## src/rtl/z16_instr_encoder_if.sv

```systemverilog
// Handshake and memory-write bundle between a program front end and the Z16 instruction encoder.
// i_valid/o_ready: a beat transfers on a rising edge where both are high; o_ready depends only on registered state.
interface z16_instr_encoder_if #(
    parameter int ADDR_W = 8
);
    logic              i_start;
    logic              i_valid;
    logic              o_ready;
    logic [3:0]        i_opcode;
    logic [3:0]        i_rd_addr;
    logic [3:0]        i_rs1_addr;
    logic [3:0]        i_rs2_addr;
    logic [15:0]       i_imm;
    logic              i_last;
    logic              o_mem_wen;
    logic [ADDR_W-1:0] o_mem_addr;
    logic [15:0]       o_mem_wdata;
    logic [ADDR_W:0]   o_count;
    logic              o_busy;
    logic              o_done;
    logic              o_err_imm;
    logic              o_err_full;
    logic [1:0]        o_state;

    modport master (
        output i_start, i_valid, i_opcode, i_rd_addr, i_rs1_addr, i_rs2_addr, i_imm, i_last,
        input  o_ready, o_mem_wen, o_mem_addr, o_mem_wdata, o_count, o_busy, o_done,
               o_err_imm, o_err_full, o_state
    );

    modport slave (
        input  i_start, i_valid, i_opcode, i_rd_addr, i_rs1_addr, i_rs2_addr, i_imm, i_last,
        output o_ready, o_mem_wen, o_mem_addr, o_mem_wdata, o_count, o_busy, o_done,
               o_err_imm, o_err_full, o_state
    );
endinterface

```

## src/rtl/z16_instr_encoder.sv

```systemverilog
// Packs instruction fields into 16-bit Z16 words and writes them to consecutive
// instruction-memory addresses, tracking session progress and encoding errors.
module z16_instr_encoder #(
    parameter int ADDR_W    = 8,
    parameter int DEPTH     = 256,
    parameter int BASE_ADDR = 0
) (
    input  logic                   i_clk,
    input  logic                   i_rst_n,
    z16_instr_encoder_if.slave     bus
);
    localparam logic [1:0] IDLE = 2'd0;
    localparam logic [1:0] LOAD = 2'd1;
    localparam logic [1:0] DONE = 2'd2;

    localparam logic [ADDR_W:0]   DEPTH_C = (ADDR_W+1)'(DEPTH);
    localparam logic [ADDR_W-1:0] BASE_C  = ADDR_W'(BASE_ADDR);
    localparam logic [3:0]        OP_IMM  = 4'hA;

    logic [1:0]        state;
    logic [ADDR_W:0]   count;
    logic              wen;
    logic [ADDR_W-1:0] addr;
    logic [15:0]       wdata;
    logic              err_imm;
    logic              err_full;

    logic              ready;
    logic              accept;
    logic              is_imm;
    logic              imm_fits;
    logic [15:0]       word;
    logic [ADDR_W:0]   count_inc;

    assign ready     = (state == LOAD) && (count < DEPTH_C);
    assign accept    = bus.i_valid && ready;
    assign is_imm    = (bus.i_opcode == OP_IMM);
    // Sign bit and everything above it must agree for the value to fit in 4 bits.
    assign imm_fits  = (&bus.i_imm[15:3]) | ~(|bus.i_imm[15:3]);
    assign count_inc = count + 1'b1;
    assign word      = {(is_imm ? bus.i_imm[3:0] : bus.i_rs2_addr),
                        bus.i_rs1_addr, bus.i_rd_addr, bus.i_opcode};

    always_ff @(posedge i_clk or negedge i_rst_n) begin
        if (!i_rst_n) begin
            state    <= IDLE;
            count    <= '0;
            wen      <= 1'b0;
            addr     <= '0;
            wdata    <= '0;
            err_imm  <= 1'b0;
            err_full <= 1'b0;
        end else begin
            wen <= accept;
            case (state)
                LOAD: begin
                    if (accept) begin
                        addr  <= BASE_C + count[ADDR_W-1:0];
                        wdata <= word;
                        count <= count_inc;
                        if (is_imm && !imm_fits) begin
                            err_imm <= 1'b1;
                        end
                        // i_last wins over a simultaneous fill, so an exact fill is not an error.
                        if (bus.i_last) begin
                            state <= DONE;
                        end else if (count_inc == DEPTH_C) begin
                            state    <= DONE;
                            err_full <= 1'b1;
                        end
                    end
                end
                default: begin
                    if (bus.i_start) begin
                        state    <= LOAD;
                        count    <= '0;
                        err_imm  <= 1'b0;
                        err_full <= 1'b0;
                    end
                end
            endcase
        end
    end

    assign bus.o_ready     = ready;
    assign bus.o_mem_wen   = wen;
    assign bus.o_mem_addr  = addr;
    assign bus.o_mem_wdata = wdata;
    assign bus.o_count     = count;
    assign bus.o_busy      = (state == LOAD);
    assign bus.o_done      = (state == DONE);
    assign bus.o_err_imm   = err_imm;
    assign bus.o_err_full  = err_full;
    assign bus.o_state     = state;
endmodule

```

## src/flat_wrapper.sv

```systemverilog
// flat-port wrapper written by rule: the top's interface ports become plain ports
module z16_instr_encoder_flat 
#(
    parameter int ADDR_W    = 8,
    parameter int DEPTH     = 256,
    parameter int BASE_ADDR = 0
)
  (i_clk, i_rst_n, bus_i_start, bus_i_valid, bus_i_opcode, bus_i_rd_addr, bus_i_rs1_addr, bus_i_rs2_addr, bus_i_imm, bus_i_last, bus_o_ready, bus_o_mem_wen, bus_o_mem_addr, bus_o_mem_wdata, bus_o_count, bus_o_busy, bus_o_done, bus_o_err_imm, bus_o_err_full, bus_o_state);
  z16_instr_encoder_if #(.ADDR_W(ADDR_W)) bus_i ();
  input  logic i_clk;
  input  logic i_rst_n;
  input wire logic [$bits(bus_i.i_start)-1:0] bus_i_start;
  input wire logic [$bits(bus_i.i_valid)-1:0] bus_i_valid;
  input wire logic [$bits(bus_i.i_opcode)-1:0] bus_i_opcode;
  input wire logic [$bits(bus_i.i_rd_addr)-1:0] bus_i_rd_addr;
  input wire logic [$bits(bus_i.i_rs1_addr)-1:0] bus_i_rs1_addr;
  input wire logic [$bits(bus_i.i_rs2_addr)-1:0] bus_i_rs2_addr;
  input wire logic [$bits(bus_i.i_imm)-1:0] bus_i_imm;
  input wire logic [$bits(bus_i.i_last)-1:0] bus_i_last;
  output wire logic [$bits(bus_i.o_ready)-1:0] bus_o_ready;
  output wire logic [$bits(bus_i.o_mem_wen)-1:0] bus_o_mem_wen;
  output wire logic [$bits(bus_i.o_mem_addr)-1:0] bus_o_mem_addr;
  output wire logic [$bits(bus_i.o_mem_wdata)-1:0] bus_o_mem_wdata;
  output wire logic [$bits(bus_i.o_count)-1:0] bus_o_count;
  output wire logic [$bits(bus_i.o_busy)-1:0] bus_o_busy;
  output wire logic [$bits(bus_i.o_done)-1:0] bus_o_done;
  output wire logic [$bits(bus_i.o_err_imm)-1:0] bus_o_err_imm;
  output wire logic [$bits(bus_i.o_err_full)-1:0] bus_o_err_full;
  output wire logic [$bits(bus_i.o_state)-1:0] bus_o_state;
  assign bus_i.i_start = bus_i_start;
  assign bus_i.i_valid = bus_i_valid;
  assign bus_i.i_opcode = bus_i_opcode;
  assign bus_i.i_rd_addr = bus_i_rd_addr;
  assign bus_i.i_rs1_addr = bus_i_rs1_addr;
  assign bus_i.i_rs2_addr = bus_i_rs2_addr;
  assign bus_i.i_imm = bus_i_imm;
  assign bus_i.i_last = bus_i_last;
  assign bus_o_ready = bus_i.o_ready;
  assign bus_o_mem_wen = bus_i.o_mem_wen;
  assign bus_o_mem_addr = bus_i.o_mem_addr;
  assign bus_o_mem_wdata = bus_i.o_mem_wdata;
  assign bus_o_count = bus_i.o_count;
  assign bus_o_busy = bus_i.o_busy;
  assign bus_o_done = bus_i.o_done;
  assign bus_o_err_imm = bus_i.o_err_imm;
  assign bus_o_err_full = bus_i.o_err_full;
  assign bus_o_state = bus_i.o_state;
  z16_instr_encoder #(.ADDR_W(ADDR_W), .DEPTH(DEPTH), .BASE_ADDR(BASE_ADDR)) u_core (.i_clk(i_clk), .i_rst_n(i_rst_n), .bus(bus_i));
endmodule
```

## config.mk

```make
export PLATFORM = asap7
export DESIGN_NAME = z16_instr_encoder_flat
export DESIGN_NICKNAME = d
export VERILOG_FILES = /design/src/rtl/z16_instr_encoder_if.sv /design/src/rtl/z16_instr_encoder.sv /design/src/flat_wrapper.sv
export SDC_FILE = /design/constraint.sdc
export NUM_CORES = 1
export LEC_CHECK = 0
export ABC_CLOCK_PERIOD_IN_PS = 605
export BUFFER_PORTS_ARGS = -buffer_cell BUFx3_ASAP7_75t_R
export CAP_MARGIN = 10
export CORE_MARGIN = 0.5
export CORE_UTILIZATION = 54
export CORNER = TC
export CTS_BUF_LIST = BUFx16f_ASAP7_75t_R
export CTS_CLUSTER_DIAMETER = 50
export DETAILED_ROUTE_END_ITERATION = 8
export PLACE_DENSITY_LB_ADDON = 0.25
export SLEW_MARGIN = 20
export SYNTH_ARGS = -nofsm -noshare
export SYNTH_HDL_FRONTEND = slang
export SYNTH_SLANG_ARGS = --single-unit
export TNS_END_PERCENT = 10
```

## constraint.sdc

```tcl
# times in ps, capacitances in fF
create_clock -name i_clk -period 605 [get_ports i_clk]
set_input_delay 60.5 -clock i_clk [delete_from_list [all_inputs] [get_ports i_clk]]
set_output_delay 60.5 -clock i_clk [all_outputs]
set_load 1 [all_outputs]
```

==> results_dict.tcl, run 1 <==
set metrics [dict create \
    outcome "completed" \
    busiest_layer "M2" \
    drive_gt1_share_pct 41.3 \
    rsz0062_at_grt "no" \
    nets 346 \
    diodes 0 \
    yosysTopAreaCell "DFFASRHQNx1" \
    globalRouteTotalUtil_pct 9.04 \
    instances_no_fill 362 \
    dr.pass1.iters 3 \
    cp_max_fo 34 \
    cts_tree "built" \
    viasPerCell 5.56 \
    netlist_instances 195 \
    hold_depth 2 \
    fp-row-count 26 \
    fmax_mhz 3130 \
    wl_per_cell_um 1.30 \
    initial_core_util_pct 55.1 \
    worst_slew_pin_slew_ps 115 \
    cts_buffer_depth 2 \
    holdPathEnd "u_core.bus.o_err_full" \
    r2r-end "u_core.bus.o_mem_wdata[12]" \
    hold_path_startpoint "bus_i_last" \
    clk_latency_ps 39 \
    use_m2_pct 19.1 \
    post_cts_resized 0 \
    num_vias 2011 \
    fin_skew_ps 2.14 \
    place_hpwl_um 357 \
    grt_pass1_wl_um 769 \
    grt_use_m3_pct 17.9 \
    drtIter0Drc 28 \
    ys_seq_elements 38 \
    final-max-slew-violation-count 0 \
    die_h_um 8.12 \
    min_period_ps 320 \
    use_m4_pct 3.26 \
    power_w 0.000283 \
    synth_area_um2 27.4 \
    crit_required_ps 622 \
    path_clk_slew_ps 10 \
    grt_max_degree 39 \
    die_x_um 8.12 \
    dp.cells 354 \
    ys_seq_area_share_pct 52.6 \
    post_cts.repair.setup_buffers 0 \
    ant_nets 0 \
    powerDensity_mw_per_mm2 7370 \
    synth_area_leaders "DFFASRHQNx1, INVx1, AND2x2, AO21x1, NAND2x1" \
    ctsHoldBuffers 0 \
    core_area_um2 49.7 \
    rrSetupSlack_ps 285 \
    irDropWorstVdd_v 0.00242 \
    dieArea_um2 65.9 \
    crit_arrival_ps 337 \
    grt.overflow.total 0 \
    syn_avg_cell_area_um2 0.140 \
    syn2layout_area_growth_pct 40.2 \
    cp-end-kind "flip-flop" \
    grt_pass1_vias 1901 \
    finalSetupTns_ps 0 \
    yosys_warnings 1 \
    criticalPathCategory "flip-flop to flip-flop" \
    multi_input_area_um2 10.2 \
    placed_area_um2 36.6 \
    worstHoldPathType "input pin to flip-flop" \
    r2r_cells 5 \
    ios 78 \
    clockRootBuffer "BUFx16f" \
    htreeDepth 2 \
    p_leak_nw 29.5 \
    numClockSinks 38 \
    setup_viol 0 \
    fin_area_um2 38.4 \
    maxCapViolCount 0 \
    gp_congestion 0.510 \
    worstReg2RegStart "u_core.bus.o_state[1]" \
    crit_path_start_kind "flip-flop" \
    wl_um 469 \
    finalHoldViolations 0 \
    period_share_pct 52.8 \
    maxSlewHeadroom_pct 64.1 \
    cts-buffers-inserted 5 \
    seqCellArea_um2 14.4 \
    synth_top_area_share_pct 52.6 \
    drc 0 \
    io_buffers 77 \
    num-fill-cells 278 \
    synth_cell_types 27 \
]
[stage by stage]
step	util [%]	setup WS (ps)	hold slack (ps)
after CTS	77.3	287	31.0
final	77.3	285	30.8
after floorplan	-	365	39.3
after global placement	73.7	290	57.2
after global routing	77.3	270	30.6
after detailed placement	73.7	287	57.8
[cells in the mapped netlist (all sizes together)]
cell type and instances:
OA21 9, TIEHI 1, OR4 10, AO21 15, NOR2 1, AND4 4, XNOR2 3, AND2 18
OAI22 1, INV 46, NAND2 14, BUF 7, OAI21 4, DFFASRHQN 38, OA211 7, AOI21 6
AND3 5, OR3 3, OR2 3
[layer usage]
| layer | vias up | wire length (µm) |
|---|---|---|
| M1 | 802 | - |
| M2 | 1032 | 163 |
| M3 | 129 | 233 |
| M4 | 48 | 44 |
| M5 | 0 | 28 |
| M6 | 0 | 0 |
| M7 | - | 0 |
[cells by family after synthesis]
kind of cell | Yosys count | synth area share (%)
XOR/XNOR | 3 | 1.86
buffers and inverters | 53 | 10.1
AO/OA/AOI/OAI | 42 | 16.0
AND/OR/NAND/NOR | 58 | 19.3
other | 1 | 0.160
flip-flops | 38 | 52.6
[area by class of cell]
class,instances,area share (%)
clock buffer,5,4.18
clock inverter,3,0.532
inverter,46,5.43
multi-input combinational,103,26.5
sequential,38,37.5
tap,52,3.95
tie,38,4.33
timing repair buffer,77,17.5
[layout by cell type (no fill, tap or decap), drive strengths merged, types with 4 or more instances in the layout]
master     count
DFFASRHQN     38
TIEHI         38
INV           49
OA21           9
AND4           4
OAI21          4
AND2          18
AOI21          6
AND3           5
OR4           10
AO21          15
BUF           82
OA211          7
NAND2         14
[report_power, final]
group          total (W)  internal (W)  switching, W
Clock          0.0000894     0.0000586     0.0000308
Combinational  0.0000927     0.0000521     0.0000406
Sequential      0.000101     0.0000897     0.0000110
Total           0.000283      0.000200     0.0000824
[flip-flops by register name, summed over array words and instances, names as in the netlist]
signal	cells
u_core.bus.o_count	9
u_core.bus.o_err_imm	1
u_core.bus.o_state	2
u_core.bus.o_mem_addr	8
u_core.bus.o_err_full	1
u_core.bus.o_mem_wen	1
u_core.bus.o_mem_wdata	16
[critical path, stage by stage (launching register included)]
cell         delay [ps]
DFFASRHQNx1          72
INVx3                19
OR4x2                58
INVx3                56
OA211x2              66
AOI21x1              13
[worst max-delay path by stage]
| stage | startpoint | endpoint | slack [ps] | cells after the start |
|---|---|---|---|---|
| finish | u_core.bus.o_state[1] | u_core.bus.o_mem_wdata[12] | 285 | 5 |
| global route | u_core.bus.o_state[1] | u_core.bus.o_mem_wdata[13] | 270 | 5 |
| CTS | u_core.bus.o_state[1] | u_core.bus.o_count[1] | 287 | 5 |
| detailed placement | u_core.bus.o_state[1] | u_core.bus.o_mem_wdata[14] | 287 | 5 |
| global placement | u_core.bus.o_state[1] | u_core.bus.o_mem_wdata[12] | 290 | 5 |
| floorplan | u_core.bus.o_state[1] | u_core.bus.o_count[1] | 365 | 6 |
(Power assumes the default switching activity.)
==> run 2: changes to the inputs <==
Settings changed: ABC_AREA set to 1, ABC_CLOCK_PERIOD_IN_PS 605 to 310, CORE_UTILIZATION 54 to 52.
Clock period 605 ps to 310 ps, I/O delays scaled along.
==> run 2 against run 1 <==
Against the previous run:
- the flow now finishes with violations (negative hold slack)
- global-route usage increased by 0.25 points
- setup slack got worse by 260 ps
- clock skew increased by 0.30 ps
- sequential power increased by 120%
- flip-flop and latch count unchanged
- clock-buffer cell count unchanged
==> results_dict.tcl, run 2 <==
set metrics [dict create \
    dieArea_um2 75.4 \
    crit_arrival_ps 307 \
    p_leak_nw 31.3 \
    yosys.area_share.simple_pct 26.7 \
    period_share_pct 91.9 \
    place_hpwl_um 416 \
    power_frac_comb_pct 41.5 \
    ys_seq_area_share_pct 46.9 \
    maxSlewHeadroom_pct 55.7 \
    synthArstFlopShare_pct 100 \
    crit_required_ps 333 \
    drc 0 \
    nets 383 \
    drtIter0Drc 27 \
    numClockSinks 38 \
    cts_tree "built" \
    min_period_ps 285 \
    synth_top_area_share_pct 46.9 \
    yosysTopAreaCell "DFFASRHQNx1" \
    synth_cell_types 22 \
    dr.pass1.iters 2 \
    layout_commonest_cell "BUFx3" \
    fin_skew_ps 2.44 \
    cts-buffers-inserted 5 \
    clockRootBuffer "BUFx16f" \
    power.share.switching_pct 35.1 \
    powerDensity_mw_per_mm2 15900 \
    m3WireLength_um 253 \
    post_cts_resized 0 \
    initial_core_util_pct 53.3 \
    wl_per_cell_um 1.31 \
    core_area_um2 57.6 \
    clk_latency_ps 40 \
    viasPerCell 5.56 \
    largest_register_ffs 16 \
    io_buffers 77 \
    synth_common_cells "INVx1, NOR2x1, DFFASRHQNx1, AO21x1, NAND2x1" \
    post_cts.repair.setup_buffers 0 \
    cp-end-kind "flip-flop" \
    diodes 0 \
    synth_xor_area_share_pct 0 \
    path_clk_slew_ps 10 \
    finalSetupTns_ps 0 \
    p_switching_w 0.000235 \
    worst_slew_pin_slew_ps 142 \
    violations "negative hold slack" \
    drive_gt1_share_pct 28.9 \
    die_h_um 8.68 \
    finalHoldViolations 1 \
    synthFlopType "DFFASRHQNx1" \
    wl_um 525 \
    synth_comb_area_leader "simple AND/OR/NAND/NOR gates" \
    worstHoldPathType "input pin to asynchronous set/reset pin" \
    yosys_warnings 1 \
    criticalPathCategory "flip-flop to flip-flop" \
    fmax_mhz 3510 \
    grt_max_degree 45 \
    outcome "complete, but fails checks" \
    rsz0062_at_grt "no" \
    maxCapViolCount 0 \
    irDropWorstVdd_v 0.00463 \
    grt.overflow.total 0 \
    power_w 0.000670 \
    netlist_instances 229 \
    clockPowerShare_pct 25.3 \
    final-max-slew-violation-count 0 \
    dr_wl_m4_um 53 \
    htreeDepth 2 \
    hold_slack_ps -0.552 \
    ctsHoldBuffers 0 \
    ios 78 \
    r2r_cells 6 \
    internal_power_w 0.000435 \
    grt_pass1_wl_um 913 \
    cts_buffer_depth 2 \
    syn2layout_area_growth_pct 37.5 \
    final_cell_mix "BUFx3, INVx1, NOR2x1, DFFASRHQNx1, TIEHIx1" \
    fp-row-count 28 \
    cp_max_fo 8 \
    num_vias 2235 \
    crit_path_start_kind "flip-flop" \
    wl_m2_um 191 \
    synth_fa_ha_area_share_pct 0 \
    ys_seq_elements 38 \
    synth_area_leaders "DFFASRHQNx1, NOR2x1, INVx1, AO21x1, OAI21x1" \
    synth_area_um2 30.7 \
    syn_avg_cell_area_um2 0.134 \
    globalRouteTotalUtil_pct 9.29 \
    setup_viol 0 \
    yosys.cell_count.top_type "INVx1" \
    gp_congestion 0.535 \
    synth_compound_area_share_pct 17.5 \
    p_seq_share_pct 33.2 \
    grt_pass1_vias 2232 \
    die_x_um 8.68 \
    ant_nets 0 \
]
==> run 2: layout make-up <==
class | count | area, µm²
Fill cell | 321 | 15.4
Timing Repair Buffer | 79 | 6.97
Tap cell | 56 | 1.63
Clock buffer | 5 | 1.60
Inverter | 50 | 2.25
Multi-Input combinational cell | 134 | 13.6
Tie cell | 38 | 1.66
Sequential cell | 38 | 14.4
Clock inverter | 2 | 0.117
==> run 2: stage by stage <==
stage	utilization [%]	setup slack [ps]	cells	area [µm²]	hold slack, ps
after detailed placement	70.3	28.0	395	40.5	51.8
after global placement	70.3	33.6	395	40.5	52.2
final	73.3	25.2	402	42.2	-0.552
after floorplan	-	42.5	266	32.3	9.84
after CTS	73.3	27.2	402	42.2	8.86
after global routing	73.3	17.3	402	42.2	9.12
==> run 2: layer usage <==
metal  global-route usage, %  share of wire (%)  vias to the layer above
M1                         -                  -                      897
M2                      20.7                 36                     1158
M3                      17.9                 48                      137
M4                      3.58                 10                       43
M5                      3.74                5.1                        0
M6                         0                  0                        0
M7                         0                  0                        -
==> run 2: path summary, 6_finish.rpt <==
check                                      startpoint                         end  slack [ps]
hold / removal                                i_rst_n  u_core.bus.o_mem_wdata[15]        -0.6
min in group i_clk                  bus_i_rs1_addr[1]   u_core.bus.o_mem_wdata[9]          12
max in group asynchronous                     i_rst_n    u_core.bus.o_mem_addr[0]         269
hold reg to reg            u_core.bus.o_mem_wdata[13]  u_core.bus.o_mem_wdata[13]          58
setup reg to reg                u_core.bus.o_state[1]       u_core.bus.o_count[3]          25
setup / recovery                u_core.bus.o_state[1]       u_core.bus.o_count[3]          25
==> run 2: worst max-delay path: stages, from the launching register on <==
cell	delay (ps)
DFFASRHQNx1	83
INVx4	17
OAI21x1	39
OAI21x1	52
AND2x2	39
NOR2x1	11
OA21x2	23
==> run 2: cells by family after synthesis <==
kind of cell | after synthesis
buf+inv | 56
flops | 38
compound gates | 50
other cells | 1
simple gates | 84
==> run 2: power groups by stage <==
stage,clock network [W],logic [W],registers (W)
after floorplan,0,0.000173,0.000221
after global placement,0,0.000276,0.000223
after detailed placement,0,0.000278,0.000225
after CTS,0.000171,0.000280,0.000223
after global routing,0.000176,0.000292,0.000226
final,0.000170,0.000278,0.000223
==> run 3: changes to the inputs <==
Settings changed: REMOVE_ABC_BUFFERS set to 1.
==> run 3 against run 2 <==
Against the previous run:
- the flow now finishes without violations
- combinational power up 1%
- register-to-register slack better by 16 ps
- die area is the same
- critical path depth decreased by 1
- maximum frequency rose by 5.8%
- critical path type unchanged
- via count is 0.45% higher
- setup slack improved by 16 ps
- core utilization rose by 0.41 points
- sequential power barely moved
- critical endpoint unchanged
- highest routed layer unchanged
- routed wire length is 0.57% lower
- non-clock buffer count increased by 2
==> results_dict.tcl, run 3 (synthesized netlist as in run 2, its figures left out) <==
set metrics [dict create \
    irDropWorstVdd_v 0.00529 \
    core_area_um2 57.6 \
    crit_path_start_kind "flip-flop" \
    r2r_cells 5 \
    htreeDepth 2 \
    path_clk_slew_ps 10 \
    powerDensity_mw_per_mm2 15900 \
    grt_pass1_vias 2232 \
    cp_max_fo 8 \
    dr_wl_m4_um 46 \
    slowest_delay_ps 81 \
    power_w 0.000675 \
    ant_nets 0 \
    cts-buffers-inserted 5 \
    dp.cells 397 \
    largest_register_ffs 16 \
    die_h_um 8.68 \
    m3WireLength_um 251 \
    finalHoldViolations 0 \
    r2r-end "u_core.bus.o_count[3]" \
    post_cts.repair.setup_buffers 0 \
    p_switching_w 0.000236 \
    post_cts_resized 0 \
    cp-end-kind "flip-flop" \
    fmax_mhz 3720 \
    fp-row-count 28 \
    io_buffers 77 \
    diodes 0 \
    rsz0062_at_grt "no" \
    min_period_ps 269 \
    outcome "completed" \
    dieArea_um2 75.4 \
    die_x_um 8.68 \
    final_cell_mix "BUFx3, INVx1, NOR2x1, DFFASRHQNx1, TIEHIx1" \
    maxCapViolCount 0 \
    instances_no_fill 404 \
    cts_buffer_depth 2 \
    numClockSinks 38 \
    post-place-ws_ps 41.3 \
    cp-startpoint "u_core.bus.o_state[0]" \
    clockPowerShare_pct 25.2 \
    crit_arrival_ps 290 \
    crit_required_ps 331 \
    viasPerCell 5.56 \
    drive_gt1_share_pct 29.3 \
    internal_power_w 0.000439 \
    ctsHoldBuffers 0 \
    power_frac_comb_pct 41.8 \
    dr.pass1.iters 2 \
    cts_tree "built" \
    rrSetupSlack_ps 41 \
    drc 0 \
    grt_pass1_wl_um 903 \
    initial_core_util_pct 53.3 \
    worstReg2RegStart "u_core.bus.o_state[0]" \
    num_vias 2245 \
    criticalPathCategory "flip-flop to flip-flop" \
    p_leak_nw 31.7 \
    maxSlewHeadroom_pct 64.0 \
    wl_m2_um 193 \
    fin_skew_ps 2.53 \
    clk_latency_ps 40 \
    path_cells "INVx2 -> NAND3x1 -> OAI21x1 -> AND3x1 -> OA21x2" \
    nets 385 \
    gp_congestion 0.536 \
    grt_max_degree 39 \
    grt.overflow.total 0 \
    drtIter0Drc 23 \
    final.setup.worst_slack_ps 40.9 \
    syn2layout_area_growth_pct 38.2 \
    clockRootBuffer "BUFx16f" \
    globalRouteTotalUtil_pct 9.18 \
    worstHoldPathType "input pin to asynchronous set/reset pin" \
    wl_per_cell_um 1.29 \
    worst_slew_pin_slew_ps 115 \
    critPathSlowestCell "DFFASRHQNx1" \
    layout_commonest_cell "BUFx3" \
    p_seq_share_pct 32.9 \
    finalSetupTns_ps 0 \
    crit_path_end "u_core.bus.o_count[3]" \
    period_share_pct 86.8 \
    final-max-slew-violation-count 0 \
    setup_viol 0 \
    wl_um 522 \
    power.share.switching_pct 35.0 \
    ios 78 \
    place_hpwl_um 418 \
    hold_slack_ps 5.31 \
]
run 3: cell types whose count changed in the layout (fill, tap and decap cells not counted), sizes merged:
cell / before / now
BUF: 84 / 86
run 3: stage by stage:
stage	util, %	area [µm²]
2_1_floorplan	-	31.9
3_3_place_gp	70.7	40.7
3_5_place_dp	70.7	40.7
4_1_cts	73.7	42.4
5_1_grt	73.7	42.4
6_report	73.7	42.4
run 3: area by class of cell:
cell class / count / area (µm²)
clock buffers: 5 / 1.60
clock inverters: 2 / 0.117
fillers: 302 / 15.1
inverters: 50 / 2.25
multi-input cells: 134 / 13.6
flip-flops and latches: 38 / 14.4
well taps: 56 / 1.63
tie cells: 38 / 1.66
repair buffers: 81 / 7.20
run 3: metal layers:
metal	share of wire, %	GRT usage (%)
M2	37	20.0
M3	48	17.9
M4	8.8	3.52
M5	5.9	3.79
M6	0	0
M7	0	0
run 3: how the worst min path moves through the flow:
stage                        from                   endpoint  slack [ps]
after floorplan           i_rst_n      u_core.bus.o_count[0]          10
after global routing      i_rst_n   u_core.bus.o_mem_addr[5]          10
final                     i_rst_n  u_core.bus.o_mem_wdata[5]           5
after global placement    i_rst_n  u_core.bus.o_mem_wdata[5]          51
after detailed placement  i_rst_n   u_core.bus.o_mem_addr[5]          52
after CTS                 i_rst_n   u_core.bus.o_mem_addr[5]           9
run 3: worst max-delay path, delay by kind of cell (launching register included):
kind,cells,cell delay (ps)
flops,1,81
compound gates,2,74
simple gates,2,68
buf+inv,1,25
run 3: power by group through the flow:
stage | registers, W | clock network (W) | logic [W]
floorplan | 0.000221 | 0 | 0.000169
global placement | 0.000223 | 0 | 0.000282
detailed placement | 0.000225 | 0 | 0.000284
CTS | 0.000223 | 0.000171 | 0.000285
global route | 0.000225 | 0.000176 | 0.000297
finish | 0.000222 | 0.000170 | 0.000282
